This design was run with a modified .lib file in place of the original IHP SG13G2 PDK's. Gate delays, capacitances and power were changed (see the excerpt below), so these are not the results of the original IHP SG13G2. The PDK's .lef, .gds and wire RC files are unchanged.

**src/rtl/sr_flag_arbiter.sv**
```systemverilog
// Round-robin arbiter that lets NREQ requesters set or clear a bank of NFLAG
// SR flag latches, one IDLE -> DRIVE -> ACK transaction at a time.
module sr_flag_arbiter #(
    parameter int NREQ  = 4,
    parameter int NFLAG = 8
) (
    input  logic                             clk,
    input  logic                             rst,
    input  logic [NREQ-1:0]                  req,
    input  logic [NREQ-1:0]                  op,
    input  logic [NREQ*$clog2(NFLAG)-1:0]    idx,
    output logic [NREQ-1:0]                  ack,
    output logic [NFLAG-1:0]                 s_out,
    output logic [NFLAG-1:0]                 r_out,
    output logic [NFLAG-1:0]                 e_out,
    output logic [NFLAG-1:0]                 flags,
    output logic                             busy
);

    localparam int IW = $clog2(NFLAG);
    localparam int PW = (NREQ > 1) ? $clog2(NREQ) : 1;

    localparam logic [1:0] IDLE  = 2'd0;
    localparam logic [1:0] DRIVE = 2'd1;
    localparam logic [1:0] ACK   = 2'd2;

    logic [1:0]       state;
    logic [PW-1:0]    ptr;
    logic [PW-1:0]    winner;

    logic             found;
    logic [PW-1:0]    win_nxt;
    logic [PW:0]      cand;
    logic             op_nxt;
    logic [IW-1:0]    idx_nxt;
    logic [NFLAG-1:0] dec_nxt;

    // Search upward from ptr with wrap; the first requester found wins.
    always_comb begin
        found   = 1'b0;
        win_nxt = '0;
        cand    = '0;
        for (int i = 0; i < NREQ; i++) begin
            cand = {1'b0, ptr} + (PW+1)'(i);
            if (cand >= (PW+1)'(NREQ))
                cand = cand - (PW+1)'(NREQ);
            if (!found && req[cand[PW-1:0]]) begin
                found   = 1'b1;
                win_nxt = cand[PW-1:0];
            end
        end
        op_nxt  = op[win_nxt];
        idx_nxt = idx[win_nxt*IW +: IW];
        dec_nxt = {{(NFLAG-1){1'b0}}, 1'b1} << idx_nxt;
    end

    // Strobes and the shadow flag are registered at the grant edge, so they
    // appear during the DRIVE cycle and carry the op/idx sampled at grant.
    always_ff @(posedge clk) begin
        if (rst) begin
            state <= IDLE;
            ptr   <= '0;
            flags <= '0;
            ack   <= '0;
            s_out <= '0;
            r_out <= '0;
            e_out <= '0;
            busy  <= 1'b0;
        end else begin
            ack   <= '0;
            s_out <= '0;
            r_out <= '0;
            e_out <= '0;
            case (state)
                IDLE: begin
                    if (found) begin
                        e_out          <= dec_nxt;
                        s_out          <= op_nxt ? dec_nxt : '0;
                        r_out          <= op_nxt ? '0 : dec_nxt;
                        flags[idx_nxt] <= op_nxt;
                        state          <= DRIVE;
                        busy           <= 1'b1;
                    end
                end
                DRIVE: begin
                    ack   <= {{(NREQ-1){1'b0}}, 1'b1} << winner;
                    state <= ACK;
                end
                ACK: begin
                    ptr   <= (winner == PW'(NREQ-1)) ? '0 : winner + 1'b1;
                    state <= IDLE;
                    busy  <= 1'b0;
                end
                default: begin
                    state <= IDLE;
                    busy  <= 1'b0;
                end
            endcase
        end
    end

    always_ff @(posedge clk) begin
        if (state == IDLE && found)
            winner <= win_nxt;
    end

endmodule
```
**config.mk**
```make
export PLATFORM = ihp-sg13g2
export DESIGN_NAME = sr_flag_arbiter
export DESIGN_NICKNAME = d
export VERILOG_FILES = /design/src/rtl/sr_flag_arbiter.sv
export SDC_FILE = /design/constraint.sdc
export NUM_CORES = 1
export LEC_CHECK = 0
export BUFFER_PORTS_ARGS = -buffer_cell sg13g2_buf_2
export CAP_MARGIN = 10
export CORE_ASPECT_RATIO = 1.75
export CORE_MARGIN = 24
export CORE_UTILIZATION = 45
export DETAILED_ROUTE_END_ITERATION = 10
export GPL_TIMING_DRIVEN = 0
export LIB_FILES = /design/modified/sg13g2_stdcell_typ_1p20V_25C.lib
export PLACE_DENSITY_LB_ADDON = 0.12
export SLEW_MARGIN = 20
export SYNTH_ARGS = -nofsm -noshare
export SYNTH_HDL_FRONTEND = slang
export SYNTH_SLANG_ARGS = --single-unit
```
**constraint.sdc**
```tcl
create_clock -name clk -period 1.2 [get_ports clk]
set_input_delay 0.06 -clock clk [delete_from_list [all_inputs] [get_ports clk]]
set_output_delay 0.06 -clock clk [all_outputs]
set_load 0.03 [all_outputs]
```
**ihp-sg13g2_excerpts/config.mk**
```make
# Excerpt of ihp-sg13g2/config.mk
# The design's config.mk overrides what is set with ?=.
export DONT_USE_CELLS += \
sg13g2_lgcp_1 \
sg13g2_sighold \
sg13g2_slgcp_1 \
sg13g2_dfrbp_2
export CORE_MARGIN ?= 17.5
export PLACE_DENSITY ?= 0.65
export MIN_ROUTING_LAYER    ?= Metal2
export MAX_ROUTING_LAYER    ?= Metal5
```
**ihp-sg13g2_excerpts/tech.lef**
```lef
# Excerpt of ihp-sg13g2/lef/sg13g2_tech.lef
LAYER Metal1
  TYPE ROUTING ;
  DIRECTION HORIZONTAL ;
  PITCH 0.42 ;
  WIDTH 0.16 ;
END Metal1
LAYER Metal2
  TYPE ROUTING ;
  DIRECTION VERTICAL ;
  PITCH 0.48 ;
  WIDTH 0.20 ;
END Metal2
LAYER Metal3
  TYPE ROUTING ;
  DIRECTION HORIZONTAL ;
  PITCH 0.42 ;
  WIDTH 0.20 ;
END Metal3
LAYER Metal4
  TYPE ROUTING ;
  DIRECTION VERTICAL ;
  PITCH 0.48 ;
  WIDTH 0.20 ;
END Metal4
LAYER Metal5
  TYPE ROUTING ;
  DIRECTION HORIZONTAL ;
  PITCH 0.42 ;
  WIDTH 0.20 ;
END Metal5
# Excerpt of ihp-sg13g2/lef/sg13g2_stdcell.lef
SITE CoreSite
  CLASS CORE ;
  SIZE 0.48 BY 3.78 ;
END CoreSite
```
**ihp-sg13g2_excerpts/setRC.tcl**
```tcl
# Excerpt of ihp-sg13g2/setRC.tcl
# Resistance in kohm and capacitance in pF, per um of wire. Final timing uses extracted values instead.
set_layer_rc -layer Metal2 -resistance 2.53519E-03 -capacitance 1.69121E-04
set_layer_rc -layer Metal3 -resistance 1.54329E-03 -capacitance 1.82832E-04
set_layer_rc -layer Metal4 -resistance 6.31424E-04 -capacitance 1.66454E-04
set_layer_rc -layer Metal5 -resistance 6.84051E-04 -capacitance 8.57431E-05
set_wire_rc -signal -resistance 2.07259E-03 -capacitance 1.73072E-04
set_wire_rc -clock -resistance 2.48603E-03 -capacitance 1.44812E-04
```
**ihp-sg13g2_excerpts/modified/cells.lib**
```liberty
/* modified .lib: these are not the original PDK's values */
/* An excerpt, not the whole library; the values are the modified ones that the flow read. Cells:
   for some kinds of gate, the type with the most total area after synthesis of the first run. Some
   cells of the worst setup path after layout of the first run are included. Some of that path's
   arcs have their delay table, with only the index points near the path's slews and loads. Where
   several tables fit an arc's edges, the slowest sets its delay; tables that set no delay on this
   path are left out. Further tables are examples, with their first few index points only. Other
   cells, attributes and tables are omitted. */
/* /design/modified/sg13g2_stdcell_typ_1p20V_25C.lib (modified) */
library (sg13g2_stdcell_typ_1p20V_25C) {
  delay_model : table_lookup;
  capacitive_load_unit (1,pf);
  leakage_power_unit : "1pW";
  time_unit : "1ns";
  voltage_unit : "1V";
  nom_voltage : 1.2;
  power_lut_template (POWER_7x7ds1) {
    variable_1 : input_transition_time;
    variable_2 : total_output_net_capacitance;
  }
  lu_table_template (TIMING_DELAY_7x7ds1) {
    variable_1 : input_net_transition;
    variable_2 : total_output_net_capacitance;
  }
  power_lut_template (passive_POWER_7x1ds1) {
    variable_1 : input_transition_time;
  }
  cell (sg13g2_a21oi_1) {
    area : 9.072;
    cell_leakage_power : 97.3055;
    pin (Y) {
      direction : "output";
      function : "!((A1*A2)+B1)";
      max_capacitance : 0.3;
    }
    pin (A1) {
      direction : "input";
      capacitance : 0.00253169;
    }
    pin (A2) {
      direction : "input";
      capacitance : 0.00256157;
    }
    pin (B1) {
      direction : "input";
      capacitance : 0.00241776;
    }
  }
  cell (sg13g2_a221oi_1) {
    area : 14.5152;
    pin (Y) {
      direction : "output";
      function : "!((A1*A2)+(B1*B2)+C1)";
      max_capacitance : 0.3;
      timing () {
        related_pin : "A2";
        timing_sense : negative_unate;
        timing_type : combinational;
        when : "(A1 * B1 * !B2 * !C1)";
        cell_rise (TIMING_DELAY_7x7ds1) {
          index_1 ("0.0186, 0.0966, 0.174");
          index_2 ("0.001, 0.0234");
          values ( \
            "0.0688002, 0.184602", \
            "0.086355, 0.202886", \
            "0.098281, 0.216469" \
          );
        }
      }
    }
    pin (A1) {
      direction : "input";
      capacitance : 0.0024919;
    }
    pin (A2) {
      direction : "input";
      capacitance : 0.00252207;
    }
    pin (B1) {
      direction : "input";
      capacitance : 0.00245661;
    }
    pin (B2) {
      direction : "input";
      capacitance : 0.0025373;
    }
    pin (C1) {
      direction : "input";
      capacitance : 0.00239896;
    }
  }
  cell (sg13g2_and3_1) {
    area : 12.7008;
    cell_leakage_power : 104.13;
    pin (X) {
      direction : "output";
      function : "(A*B*C)";
      max_capacitance : 0.3;
      timing () {
        related_pin : "A";
        timing_sense : positive_unate;
        timing_type : combinational;
        cell_rise (TIMING_DELAY_7x7ds1) {
          index_1 ("0.0186, 0.0966, 0.174");
          index_2 ("0.001, 0.0234");
          values ( \
            "0.0845064, 0.155578", \
            "0.114398, 0.185949", \
            "0.136158, 0.209152" \
          );
        }
      }
    }
    pin (A) {
      direction : "input";
      capacitance : 0.00169893;
    }
    pin (B) {
      direction : "input";
      capacitance : 0.00168465;
    }
    pin (C) {
      direction : "input";
      capacitance : 0.00169006;
    }
  }
  cell (sg13g2_buf_4) {
    area : 14.5152;
    pin (X) {
      direction : "output";
      function : "A";
      max_capacitance : 1.2;
      timing () {
        related_pin : "A";
        timing_sense : positive_unate;
        timing_type : combinational;
        cell_rise (TIMING_DELAY_7x7ds1) {
          index_1 ("0.0186, 0.0966");
          index_2 ("0.001, 0.0936");
          values ( \
            "0.0439349, 0.0908126", \
            "0.0697884, 0.117399" \
          );
        }
      }
    }
    pin (A) {
      direction : "input";
      capacitance : 0.00255448;
    }
  }
  cell (sg13g2_buf_8) {
    area : 23.5872;
    cell_leakage_power : 547.225;
    pin (X) {
      direction : "output";
      function : "A";
      max_capacitance : 2.4;
    }
    pin (A) {
      direction : "input";
      capacitance : 0.00591039;
    }
  }
  cell (sg13g2_dfrbpq_1) {
    area : 48.9888;
    cell_leakage_power : 372.677;
    pin (Q) {
      direction : "output";
      function : "IQ";
      max_capacitance : 0.3;
      timing () {
        related_pin : "CLK";
        timing_sense : non_unate;
        timing_type : rising_edge;
        cell_rise (TIMING_DELAY_7x7ds1) {
          index_1 ("0.0186, 0.0966, 0.174");
          index_2 ("0.001, 0.0234");
          values ( \
            "0.139118, 0.197185", \
            "0.172556, 0.231135", \
            "0.195401, 0.253873" \
          );
        }
      }
    }
    pin (CLK) {
      direction : "input";
      capacitance : 0.00246502;
      internal_power () {
        rise_power (passive_POWER_7x1ds1) {
          index_1 ("0.0186, 0.0966");
          values ( \
            "0.0102735, 0.00991427" \
          );
        }
      }
    }
    pin (D) {
      direction : "input";
      capacitance : 0.00126346;
    }
    pin (RESET_B) {
      direction : "input";
      capacitance : 0.00452713;
    }
    ff (IQ,IQN) {
      clear : "RESET_B'";
      clocked_on : "CLK";
      next_state : "D";
    }
  }
  cell (sg13g2_inv_1) {
    area : 5.4432;
    cell_leakage_power : 55.4428;
    pin (Y) {
      direction : "output";
      function : "!(A)";
      max_capacitance : 0.3;
      timing () {
        related_pin : "A";
        timing_sense : negative_unate;
        timing_type : combinational;
        cell_rise (TIMING_DELAY_7x7ds1) {
          index_1 ("0.0186, 0.0966, 0.174");
          index_2 ("0.001, 0.0234");
          values ( \
            "0.0111049, 0.0458443", \
            "0.02151, 0.0687847", \
            "0.026708, 0.0869562" \
          );
        }
      }
    }
    pin (A) {
      direction : "input";
      capacitance : 0.00255203;
    }
  }
  cell (sg13g2_mux2_1) {
    area : 18.144;
    pin (X) {
      direction : "output";
      function : "(!S*A0)+(S*A1)";
      max_capacitance : 0.3;
      timing () {
        related_pin : "S";
        timing_sense : negative_unate;
        timing_type : combinational;
        when : "(A0 * !A1)";
        cell_fall (TIMING_DELAY_7x7ds1) {
          index_1 ("0.0186, 0.0966, 0.174");
          index_2 ("0.001, 0.0234");
          values ( \
            "0.0734617, 0.108483", \
            "0.0911558, 0.126138", \
            "0.102431, 0.137351" \
          );
        }
      }
    }
    pin (A0) {
      direction : "input";
      capacitance : 0.00186297;
    }
    pin (A1) {
      direction : "input";
      capacitance : 0.00193269;
    }
    pin (S) {
      direction : "input";
      capacitance : 0.00338371;
    }
  }
  cell (sg13g2_mux4_1) {
    area : 38.1024;
    cell_leakage_power : 488.224;
    pin (X) {
      direction : "output";
      function : "(A0*(!S0*!S1))+(A1*(S0*!S1))+(A2*(!S0*S1))+(A3*(S0*S1))";
      max_capacitance : 0.3;
      internal_power () {
        related_pin : "S1";
        rise_power (POWER_7x7ds1) {
          index_1 ("0.0186, 0.0966");
          index_2 ("0.001, 0.0234, 0.039");
          values ( \
            "0.00594918, 0.00618854, 0.0062251", \
            "0.0061839, 0.00647382, 0.00649286" \
          );
        }
      }
    }
    pin (A0) {
      direction : "input";
      capacitance : 0.00186421;
    }
    pin (A1) {
      direction : "input";
      capacitance : 0.00184903;
    }
    pin (A2) {
      direction : "input";
      capacitance : 0.0018633;
    }
    pin (A3) {
      direction : "input";
      capacitance : 0.00190468;
    }
    pin (S0) {
      direction : "input";
      capacitance : 0.00552668;
    }
    pin (S1) {
      direction : "input";
      capacitance : 0.00336209;
    }
  }
  cell (sg13g2_nand2b_1) {
    area : 9.072;
    cell_leakage_power : 158.2;
    pin (Y) {
      direction : "output";
      function : "!(!A_N*B)";
      max_capacitance : 0.3;
    }
    pin (A_N) {
      direction : "input";
      capacitance : 0.00177132;
    }
    pin (B) {
      direction : "input";
      capacitance : 0.00239004;
    }
  }
  cell (sg13g2_nand2b_2) {
    area : 14.5152;
    pin (Y) {
      direction : "output";
      function : "!(!A_N*B)";
      max_capacitance : 0.6;
      timing () {
        related_pin : "A_N";
        timing_sense : positive_unate;
        timing_type : combinational;
        cell_fall (TIMING_DELAY_7x7ds1) {
          index_1 ("0.0186, 0.0966");
          index_2 ("0.001, 0.0468, 0.078");
          values ( \
            "0.0581074, 0.129881, 0.175932", \
            "0.084447, 0.156375, 0.202486" \
          );
        }
      }
    }
    pin (A_N) {
      direction : "input";
      capacitance : 0.00173775;
    }
    pin (B) {
      direction : "input";
      capacitance : 0.00443637;
    }
  }
  cell (sg13g2_nor2_1) {
    area : 7.2576;
    cell_leakage_power : 53.9003;
    pin (Y) {
      direction : "output";
      function : "!(A+B)";
      max_capacitance : 0.3;
      timing () {
        related_pin : "A";
        timing_sense : negative_unate;
        timing_type : combinational;
        cell_rise (TIMING_DELAY_7x7ds1) {
          index_1 ("0.0186, 0.0966");
          index_2 ("0.001, 0.0234, 0.039");
          values ( \
            "0.030622, 0.126229, 0.191768", \
            "0.0478957, 0.148949, 0.214708" \
          );
        }
      }
    }
    pin (A) {
      direction : "input";
      capacitance : 0.00206766;
    }
    pin (B) {
      direction : "input";
      capacitance : 0.00198496;
    }
  }
  cell (sg13g2_o21ai_1) {
    area : 9.072;
    cell_leakage_power : 86.1152;
    pin (Y) {
      direction : "output";
      function : "!((A1+A2)*B1)";
      max_capacitance : 0.3;
      timing () {
        related_pin : "A1";
        timing_sense : negative_unate;
        timing_type : combinational;
        cell_rise (TIMING_DELAY_7x7ds1) {
          index_1 ("0.0186, 0.0966, 0.174");
          index_2 ("0.001, 0.0234, 0.039");
          values ( \
            "0.043447, 0.145358, 0.21514", \
            "0.0619764, 0.166421, 0.236387", \
            "0.0740246, 0.184447, 0.254669" \
          );
        }
      }
      internal_power () {
        related_pin : "B1";
        rise_power (POWER_7x7ds1) {
          index_1 ("0.0186, 0.0966");
          index_2 ("0.001, 0.0234, 0.039");
          values ( \
            "0.00200232, 0.00260952, 0.00260051", \
            "0.00182099, 0.00233046, 0.00237654" \
          );
        }
      }
    }
    pin (A1) {
      direction : "input";
      capacitance : 0.00246123;
    }
    pin (A2) {
      direction : "input";
      capacitance : 0.00243864;
    }
    pin (B1) {
      direction : "input";
      capacitance : 0.00234303;
    }
  }
  cell (sg13g2_or2_1) {
    area : 9.072;
    pin (X) {
      direction : "output";
      function : "(A+B)";
      max_capacitance : 0.3;
      timing () {
        related_pin : "A";
        timing_sense : positive_unate;
        timing_type : combinational;
        cell_fall (TIMING_DELAY_7x7ds1) {
          index_1 ("0.0186, 0.0966");
          index_2 ("0.001, 0.0234, 0.039");
          values ( \
            "0.0695462, 0.118032, 0.145053", \
            "0.091566, 0.140669, 0.167714" \
          );
        }
      }
    }
    pin (A) {
      direction : "input";
      capacitance : 0.0017775;
    }
    pin (B) {
      direction : "input";
      capacitance : 0.00165393;
    }
  }
  cell (sg13g2_or2_2) {
    area : 10.8864;
    cell_leakage_power : 174.844;
    pin (X) {
      direction : "output";
      function : "(A+B)";
      max_capacitance : 0.6;
    }
    pin (A) {
      direction : "input";
      capacitance : 0.00176838;
    }
    pin (B) {
      direction : "input";
      capacitance : 0.00164421;
    }
  }
  cell (sg13g2_tiehi) {
    area : 7.2576;
    cell_leakage_power : 45.2916;
    pin (L_HI) {
      direction : "output";
      function : "1";
    }
  }
  cell (sg13g2_xnor2_1) {
    area : 14.5152;
    cell_leakage_power : 233.72;
    pin (Y) {
      direction : "output";
      function : "!(A^B)";
      max_capacitance : 0.3;
      timing () {
        related_pin : "A";
        timing_sense : non_unate;
        timing_type : combinational;
        cell_rise (TIMING_DELAY_7x7ds1) {
          index_1 ("0.0186, 0.0966, 0.174");
          index_2 ("0.001, 0.0234, 0.039");
          values ( \
            "0.0391652, 0.134219, 0.19897", \
            "0.0589952, 0.15738, 0.222393", \
            "0.071314, 0.177384, 0.242959" \
          );
        }
      }
    }
    pin (A) {
      direction : "input";
      capacitance : 0.00500339;
    }
    pin (B) {
      direction : "input";
      capacitance : 0.0045286;
    }
  }
}
```
Results with the modified .lib:
Use of the excerpt's cells after synthesis of the first run
{"cell_type": "dfrbpq_1", "count": 43, "total_area_um2": 2106.5}
{"cell_type": "mux4_1", "count": 4, "total_area_um2": 152.4}
{"cell_type": "o21ai_1", "count": 14, "total_area_um2": 127.0}
{"cell_type": "nand2b_1", "count": 12, "total_area_um2": 108.9}
{"cell_type": "nor2_1", "count": 15, "total_area_um2": 108.9}
{"cell_type": "buf_8", "count": 3, "total_area_um2": 70.8}
{"cell_type": "a21oi_1", "count": 6, "total_area_um2": 54.4}
{"cell_type": "inv_1", "count": 8, "total_area_um2": 43.5}
{"cell_type": "nand2b_2", "count": 3, "total_area_um2": 43.5}
{"cell_type": "and3_1", "count": 2, "total_area_um2": 25.4}
{"cell_type": "or2_2", "count": 2, "total_area_um2": 21.8}
{"cell_type": "mux2_1", "count": 1, "total_area_um2": 18.1}
{"cell_type": "or2_1", "count": 2, "total_area_um2": 18.1}
{"cell_type": "a221oi_1", "count": 1, "total_area_um2": 14.5}
{"cell_type": "buf_4", "count": 1, "total_area_um2": 14.5}
{"cell_type": "xnor2_1", "count": 1, "total_area_um2": 14.5}
{"cell_type": "tiehi", "count": 1, "total_area_um2": 7.3}
{"cell_type": "types not in the excerpt (9)", "count": 38, "total_area_um2": 388.3}
{"cell_type": "all cells", "count": 157, "total_area_um2": 3338.5}

Worst setup path after layout of the first run, arc by arc
With extracted wires. A load is pins plus wire; the timer also models wire resistance, so a delay can differ from the table's value at that load.
{"block": "layout_launch", "path_kind": "reg2reg", "launch_clock_arrival_ns": 0.1248}
{"cell_type": "dfrbpq_1", "arc": "CLK -> Q", "edges": "rise -> rise", "input_wire_delay_ns": 0.0000, "in_slew_ns": 0.0271, "output_load_pF": 0.0208, "arc_delay_ns": 0.1941, "out_arrival_ns": 0.3188}
{"cell_type": "mux2_1", "arc": "S -> X", "edges": "rise -> fall", "input_wire_delay_ns": 0.0001, "in_slew_ns": 0.0816, "output_load_pF": 0.0045, "arc_delay_ns": 0.0932, "out_arrival_ns": 0.4122}
{"cell_type": "a221oi_1", "arc": "A2 -> Y", "edges": "fall -> rise", "input_wire_delay_ns": 0.0000, "in_slew_ns": 0.0204, "output_load_pF": 0.0053, "arc_delay_ns": 0.0914, "out_arrival_ns": 0.5036}
{"cell_type": "buf_4", "arc": "A -> X", "edges": "rise -> rise", "input_wire_delay_ns": 0.0001, "in_slew_ns": 0.0767, "output_load_pF": 0.0384, "arc_delay_ns": 0.0820, "out_arrival_ns": 0.5856}
{"cell_type": "mux4_1", "arc": "S0 -> X", "edges": "rise -> fall", "input_wire_delay_ns": 0.0009, "in_slew_ns": 0.0339, "output_load_pF": 0.0097, "arc_delay_ns": 0.1240, "out_arrival_ns": 0.7105}
{"cell_type": "buf_8", "arc": "A -> X", "edges": "fall -> fall", "input_wire_delay_ns": 0.0001, "in_slew_ns": 0.0304, "output_load_pF": 0.0089, "arc_delay_ns": 0.0443, "out_arrival_ns": 0.7550}
{"cell_type": "buf_1", "arc": "A -> X", "edges": "fall -> fall", "input_wire_delay_ns": 0.0000, "in_slew_ns": 0.0120, "output_load_pF": 0.0332, "arc_delay_ns": 0.0782, "out_arrival_ns": 0.8333}
{"cell_type": "nand2b_2", "arc": "A_N -> Y", "edges": "fall -> fall", "input_wire_delay_ns": 0.0009, "in_slew_ns": 0.0672, "output_load_pF": 0.0254, "arc_delay_ns": 0.1125, "out_arrival_ns": 0.9466}
{"cell_type": "or2_1", "arc": "A -> X", "edges": "fall -> fall", "input_wire_delay_ns": 0.0004, "in_slew_ns": 0.0631, "output_load_pF": 0.0142, "arc_delay_ns": 0.1107, "out_arrival_ns": 1.0578}
{"cell_type": "o21ai_1", "arc": "A1 -> Y", "edges": "fall -> rise", "input_wire_delay_ns": 0.0001, "in_slew_ns": 0.0451, "output_load_pF": 0.0019, "arc_delay_ns": 0.0540, "out_arrival_ns": 1.1118}
{"block": "layout_capture", "arrival_time_ns": 1.1118, "required_time_ns": 1.2155, "setup_slack_ns": 0.1037}

Results with the modified .lib:
==> impl_metrics.ini, run 1 <==
[pwr]
p_sw_share_pct = 17.72
combinationalPowerShare_pct = 11.6
p_seq_share_pct = 67.7
switchingPower_uw = 502.1
p_leak_uw = 0.1471
p_int_uw = 2332
fin_total_pwr_uw = 2834
power_density_nw_per_um2 = 641.7
vdd_drop_max_uv = 5942
p_clk_share_pct = 20.8

[finish]
syn_to_final_growth_pct = 32.28
design_area_sq_um = 4416
drive_gt1_share_pct = 32.49
final_nets = 296
diodes = 0
fin_cells = 277

[route]
via_per_inst = 4.903
drt_first_iter_violations = 112
ant_nets = 0
wire_per_inst_um = 23.34
drc = 0
vias = 1358
drtPass1Iterations = 4
wl_mm = 6.464

[place]
dp_slack_ns = 0.1065
placed_cell_area_sq_um = 4213
globalplace.congestion = 0.5732
dp_hpwl_mm = 5.401
dp.cells = 263
io_buffer_count = 58

[worst_hold_path]
hold_start = rst
hold_class = input port to flop

[cts]
ctsHtreeMaxLevel = 3
cts_sinks = 43
cts-hold-fix-buffers = 0
cts_setup_buffers = 0
cts_buffer_depth = 2
cts-buffers-inserted = 9
cts_root_buf = buf_4
cts.repair.resized = 0
insertion_delay_ns = 0.12
clk_pin_slew_ns = 0.03
cts_tree = built

[die]
die-area_sq_um = 18320
rows = 29
die_h_um = 161.9
nWellTaps = 0
ios = 59
core_sq_um = 7103
die_w_um = 113.1
initial_utilization_pct = 47.00

[synth]
synthTopCellsByArea = dfrbpq_1, mux4_1, o21ai_1, nor2_1, nand2b_1
avgSynthCellArea_sq_um = 21.26
synth_most_common_cell = dfrbpq_1
synth_comb_area_leader = simple AND/OR/NAND/NOR gates
ys_warn_count = 1
synth_compound_area_share_pct = 5.870
synth_cell_types = 26
ys_ff_latch = 43
postSynthCellCount = 157
synth_top_area_share_pct = 63.10
yosysSeqAreaShare_pct = 63.10
netlist_area_sq_um = 3338
synth_common_cells = dfrbpq_1, nor2_1, o21ai_1, nand2b_1, nor3_1
synth-main-ff-cell = dfrbpq_1
yosys.area_share.xor_xnor_pct = 0.4348
yosys.area_share.simple_pct = 20.38
post-synth-top-area-cell = dfrbpq_1
muxShareOfSynthArea_pct = 5.707

[timing]
relSlewSlack_pct = 86.27
fanout_violations = 0
fmax_mhz = 912.1
hold_violations = 0
skew_ns = 0.004622
tightestPinTransition_ns = 0.3442
setup_viol = 0
fin_crit_sh_pct = 91.36
maxSlewViolCount = 0
setup_tns_ns = 0
finalWorstSetupSlack_ns = 0.1037
rsz0062_at_grt = false
layout_min_cycle_time_ns = 1.096

[worst_setup_path]
crit_arrival_ns = 1.11
end_kind = flop
setup.worst_path.start_class = flop
cp_max_fo = 8
crit_type = flop to flop
worstPathRequired_ns = 1.22
r2r-start = ptr[1]$_SDFFE_PP0P_
critPathLaunch = ptr[1]$_SDFFE_PP0P_

[grt]
grt_overflow = 0
grt_pass1_vias = 1403
grt_pass1_wl_mm = 9.684
grt_max_degree = 9
grt_use_total_pct = 5.189
antenna_found_initial = 0

[status]
status = finished clean

[job]
cap_violations = 0
path summary, 6_finish.rpt:
path | to | slack (ns) | cells after the start
setup / recovery | flags[2]$_SDFFE_PP0P_ | 0.10 | 9
hold / removal | busy$_SDFFE_PP0P_ | 0.06 | 4
setup reg to reg | flags[2]$_SDFFE_PP0P_ | 0.10 | 9
hold reg to reg | ptr[0]$_SDFFE_PP0P_ | 0.24 | 2
metal layers:
layer,global-route usage (%),up-vias,wire length (um)
Metal3,7.393,14,2599
Metal2,14.08,583,3803
Metal1,-,761,-
Metal5,0,-,0
Metal4,0,0,62
through the flow:
stage	hold WS (ns)	utilization (%)
detailed placement	0.1911	59.31
CTS	0.05657	62.17
global route	0.06175	62.17
finish	0.06144	62.17
floorplan	0.1413	-
global placement	0.1871	58.70
critical path, cell delays in order (launching register included):
cell      delay, ns
dfrbpq_1       0.19
mux2_1         0.09
a221oi_1       0.09
buf_4          0.08
mux4_1         0.12
buf_8          0.04
buf_1          0.08
nand2b_2       0.11
or2_1          0.11
o21ai_1        0.05
cells by family (layout without fill, tap and decap cells):
family          Yosys count  count (layout)
compound gates           21              21
xor+xnor                  1               1
buf+inv                  14              92
flops                    43              43
mux                       6               6
other cells               1              43
simple gates             71              71
state kept, by name, indices dropped and copies added (netlist names):
name / cells
busy: 1
flags: 8
state: 2
winner: 2
e_out: 8
r_out: 8
ack: 4
ptr: 2
s_out: 8
cell usage in the layout, fill, tap and decap left out:
master	n
xnor2_1	1
nor3_1	12
a221oi_1	1
a21oi_1	6
mux4_1	4
buf_8	3
nor2_1	15
or2_2	2
o21ai_1	14
buf_1	8
nand2b_2	3
or2_1	2
mux2_2	1
buf_2	58
nor4_1	1
nor3_2	5
nand2_1	4
nand2b_1	12
nor2b_1	8
dfrbpq_1	43
and2_1	2
mux2_1	1
and3_1	2
inv_1	8
nand2_2	3
tiehi	43
buf_4	15
power by group through the flow:
stage                     clock [uW]  sequential, uW  combinational (uW)
after floorplan                    0            1970                 172
after global placement             0            1930                 314
after detailed placement           0            1930                 330
after CTS                        612            1920                 331
after global routing             672            1920                 364
final                            588            1920                 328
layout make-up:
cell class / instances / area, sq um
Clock buffer: 14 / 203.2
Fill cell: 396 / 2687
Tie cell: 43 / 312.1
Timing Repair Buffer: 64 / 569.7
Sequential cell: 43 / 2107
Inverter: 8 / 43.55
Buffer: 6 / 99.79
Multi-Input combinational cell: 99 / 1081
No activity file was read; power rests on OpenSTA's default activity.
==> inputs of run 2 (changes only) <==
Settings changed: BUFFER_PORTS_ARGS -buffer_cell sg13g2_buf_2 to default, DONT_BUFFER_PORTS from default to 1.
Results with the modified .lib:
==> impl_metrics.ini, run 2 (synthesis gave the netlist of run 1 again) <==
[grt]
gr-usage-metal4_pct = 0
antenna_found_initial = 0
grt_busiest_layer = Metal2
metal3_usage_pct = 6.730
grt_use_total_pct = 4.956
grt_pass1_wl_mm = 9.021
use_metal2_pct = 13.87
grt_overflow = 0
grt_pass1_vias = 1200
grt_max_degree = 9

[pwr]
p_clk_share_pct = 21.2
p_seq_share_pct = 70.6
fin_total_pwr_uw = 2797
p_int_uw = 2301
p_leak_uw = 0.1709
power_density_nw_per_um2 = 719.0
switchingPower_uw = 495.7
combinationalPowerShare_pct = 8.2
vdd_drop_max_uv = 4891
p_sw_share_pct = 17.72

[worst_setup_path]
cp_max_fo = 8
critical-path-top-delay-family = simple AND/OR/NAND/NOR gates
setup.worst_path.start_class = flop
worstPathRequired_ns = 1.22
path_buf_inv = 3
cp_slowest_stage_delay_ns = 0.20
cp_cell_sequence = mux2_1 > a221oi_1 > buf_4 > mux4_1 > buf_8 > buf_1 > nand2b_2 > or2_1 > nor2_1
crit_type = flop to flop
cpMaxStageDelayCell = dfrbpq_1
end_kind = flop
crit_arrival_ns = 1.11

[die]
die_h_um = 161.9
ios = 59
initial_utilization_pct = 47.00
die-area_sq_um = 18320
die_w_um = 113.1
rows = 29
nWellTaps = 0
core_sq_um = 7103

[route]
ant_nets = 0
drtPass1Iterations = 4
drt_first_iter_violations = 123
drc = 0
wl_mm = 6.145
via_per_inst = 5.320
vias = 1165
wire_per_inst_um = 28.06

[finish]
syn_to_final_growth_pct = 16.52
fin_cells = 219
final_nets = 238
drive_gt1_share_pct = 14.61
mostFrequentLayoutCells = dfrbpq_1, tiehi, buf_4, nor2_1, o21ai_1
diodes = 0
utilization_pct = 54.76

[place]
globalplace.congestion = 0.5789
dp_hpwl_mm = 5.159
io_buffer_count = 0
dp.cells = 205

[timing]
fmax_mhz = 914.0
tightestPinTransition_ns = 0.3442
hold_violations = 0
setup_viol = 0
setup_tns_ns = 0
fanout_violations = 0
rsz0062_at_grt = false
skew_ns = 0.005171
fin_crit_sh_pct = 91.17
layout_min_cycle_time_ns = 1.094
maxSlewViolCount = 0
relSlewSlack_pct = 86.27

[job]
cap_violations = 0

[cts]
cts-hold-fix-buffers = 0
cts_root_buf = buf_4
cts_setup_buffers = 0
cts-buffers-inserted = 9
insertion_delay_ns = 0.13
cts_tree = built
cts_buffer_depth = 2
clk_pin_slew_ns = 0.03
cts.repair.resized = 0
ctsHtreeMaxLevel = 3
cts_sinks = 43

[status]
status = finished clean

[worst_hold_path]
hold_class = input port to flop
==> run 2: power by group through the flow <==
stage	clock network (uW)	logic, uW	registers [uW]
floorplan	0	172	1970
global placement	0	212	1990
detailed placement	0	228	1990
CTS	616	229	1980
global route	672	261	1980
finish	593	229	1970
==> run 2: path summary, 6_finish.rpt <==
| path | start | endpoint | slack, ns | depth (start not counted) |
|---|---|---|---|---|
| min | rst | busy$_SDFFE_PP0P_ | 0.02 | 3 |
| max reg2reg | ptr[1]$_SDFFE_PP0P_ | s_out[2]$_SDFF_PP0_ | 0.11 | 9 |
| min reg2reg | ptr[0]$_SDFFE_PP0P_ | ptr[0]$_SDFFE_PP0P_ | 0.24 | 2 |
| max | ptr[1]$_SDFFE_PP0P_ | s_out[2]$_SDFF_PP0_ | 0.11 | 9 |
==> run 2: metrics by stage <==
stage | worst slack [ns] | cell area (sq um) | hold WS, ns
6_report | 0.1059 | 3890 | 0.02055
5_1_grt | 0.001505 | 3890 | 0.008685
4_1_cts | 0.09419 | 3890 | 0.01489
3_5_place_dp | 0.09854 | 3687 | 0.1502
3_3_place_gp | 0.2179 | 3643 | 0.1507
2_1_floorplan | 0.3109 | 3643 | 0.1413
==> run 2: per-layer routing <==
metal	part of all wire (%)	wire length, um	vias to the layer above
Metal4	1.5	90	0
Metal5	0	0	-
Metal2	58	3584	506
Metal3	40	2470	13
Metal1	-	-	646
==> run 2: final cells by class <==
cell class	instances	area, sq um
fillers	381	3213
multi-input cells	99	1081
plain buffers	6	99.79
flip-flops and latches	43	2107
clock buffers	14	203.2
inverters	8	43.55
tie cells	43	312.1
repair buffers	6	43.55
==> run 2: tightest hold or removal path, delay by kind of cell <==
| kind | cells | cell delay [ns] |
|---|---|---|
| AO/OA/AOI/OAI | 1 | 0.02 |
| buffers and inverters | 1 | 0.01 |
| AND/OR/NAND/NOR | 1 | 0.02 |
==> inputs of run 3 (changes only) <==
==> constraint.sdc (replaced) <==
create_clock -name clk -period 1.06 [get_ports clk]
set_input_delay 0.053 -clock clk [delete_from_list [all_inputs] [get_ports clk]]
set_output_delay 0.053 -clock clk [all_outputs]
set_load 0.02 [all_outputs]
Results with the modified .lib:
==> impl_metrics.ini, run 3 (synthesis gave the netlist of run 1 again) <==
[die]
initial_utilization_pct = 47.00
core_sq_um = 7103
die_h_um = 161.9
rows = 29
nWellTaps = 0
die_w_um = 113.1
ios = 59
die-area_sq_um = 18320

[finish]
syn_to_final_growth_pct = 18.91
diodes = 0
utilization_pct = 55.89
final_nets = 246
drive_gt1_share_pct = 16.74
final_common_cell = tiehi
mostFrequentLayoutCells = tiehi, dfrbpq_1, buf_4, nor2_1, o21ai_1
num-fill-cells = 378
fin_cells = 227

[timing]
fanout_violations = 0
hold_violations = 0
layout_min_cycle_time_ns = 0.9659
fmax_mhz = 1035
skew_ns = 0.004736
tightestPinTransition_ns = 0.3253
relSlewSlack_pct = 87.03
setup_viol = 0
fin_crit_sh_pct = 91.12
maxSlewViolCount = 0

[cts]
clk_pin_slew_ns = 0.03
cts_sinks = 43
cts_root_buf = buf_4
insertion_delay_ns = 0.13
cts-buffers-inserted = 9
cts_tree = built
cts_buffer_depth = 2
ctsHtreeMaxLevel = 3

[grt]
grt_use_total_pct = 4.979
grt_pass1_vias = 1201
grt_max_degree = 9
antenna_found_initial = 0
grt_overflow = 0
grt_pass1_wl_mm = 9.072

[worst_setup_path]
crit_arrival_ns = 0.99
crit_type = flop to flop
cp_max_fo = 8
cp_common_cell = buf_4
worstPathRequired_ns = 1.08
cp_cell_sequence = mux2_1 > a221oi_1 > buf_4 > mux4_1 > buf_8 > buf_4 > nand2b_2 > buf_2 > buf_1 > nor3_2
cpMaxStageDelayCell = dfrbpq_2
cp_slowest_stage_delay_ns = 0.18
setup.worst_path.start_class = flop
end_kind = flop

[route]
route.metal3.wl_mm = 2.493
ant_nets = 0
drtPass1Iterations = 4
detail_route.wirelength.metal2_mm = 3.648
drc = 0
vias = 1188
drt_first_iter_violations = 154
wl_mm = 6.233
via_per_inst = 5.233
dr_wl_metal4_um = 91
wire_per_inst_um = 27.46

[pwr]
combinationalPowerShare_pct = 8.7
p_sw_share_pct = 17.17
p_seq_share_pct = 70.1
switchingPower_uw = 542.9
p_int_uw = 2618
p_clk_share_pct = 21.2
vdd_drop_max_uv = 6138
power_density_nw_per_um2 = 796.3
p_leak_uw = 0.1677

[place]
io_buffer_count = 0
dp.cells = 205
globalplace.congestion = 0.5789
dp_hpwl_mm = 5.159

[status]
status = finished clean

[worst_hold_path]
hold_class = input port to flop

[job]
cap_violations = 0
[run 3: changes by cell type in the layout (fill, tap and decap cells not counted)]
cell	before	now
buf_4	15	16
dfrbpq_2	0	1
dfrbpq_1	43	42
nor3_2	5	6
nor3_1	12	11
buf_1	8	12
buf_2	0	3
[run 3: layout make-up]
class	instances	area, sq um	share of cell area [%]
clock buffers	14	203.2	5.119
multi-input cells	99	1089	27.42
plain buffers	6	99.79	2.514
flip-flops and latches	43	2108	53.11
repair buffers	14	114.3	2.879
inverters	8	43.55	1.097
tie cells	43	312.1	7.861
[run 3: through the flow]
step / hold WS, ns / total power (uW) / setup TNS (ns) / area, sq um / worst slack (ns)
2_1_floorplan: 0.1343 / 2409 / 0 / 3643 / 0.1709
3_3_place_gp: 0.1437 / 2473 / 0 / 3643 / 0.07789
3_5_place_dp: 0.1432 / 2494 / -0.09305 / 3687 / -0.04146
4_1_cts: 0.007877 / 3181 / 0 / 3908 / 0.01519
5_1_grt: 0.001669 / 3299 / -0.006002 / 3970 / -0.006002
6_report: 0.01449 / 3161 / 0 / 3970 / 0.09415
[run 3: path summary, 6_finish.rpt]
kind,cells after the start,end,slack (ns),start
setup / recovery,10,r_out[3]$_SDFF_PP0_,0.09,ptr[1]$_SDFFE_PP0P_
hold / removal,3,busy$_SDFFE_PP0P_,0.01,rst
setup reg to reg,10,r_out[3]$_SDFF_PP0_,0.09,ptr[1]$_SDFFE_PP0P_
hold reg to reg,2,ptr[0]$_SDFFE_PP0P_,0.24,ptr[0]$_SDFFE_PP0P_
[run 3: power groups by stage]
| stage | Combinational (uW) | Clock, uW | Sequential (uW) |
|---|---|---|---|
| after floorplan | 195 | 0 | 2210 |
| after global placement | 240 | 0 | 2230 |
| after detailed placement | 258 | 0 | 2240 |
| after CTS | 263 | 698 | 2220 |
| after global routing | 314 | 761 | 2220 |
| final | 276 | 669 | 2220 |
[run 3: worst max-delay path, delay by kind of cell, from the launching register on]
family,cells,cell delay [ns]
simple gates,2,0.13
flops,1,0.18
mux,2,0.20
compound gates,1,0.08
buf+inv,5,0.28
[run 3: layer usage]
metal   share of wire [%]  track usage (%)
Metal2                 59            13.98
Metal3                 40            6.730
Metal4                1.5                0
Metal5                  0                0
[run 3: what timing repair did]
item | CTS | global route
setup endpoints to repair | 3 | 13
hold buffers | 0 | 0
resized for setup | 1 | 4
pin swaps | 0 | 3
setup buffers | 2 | 6
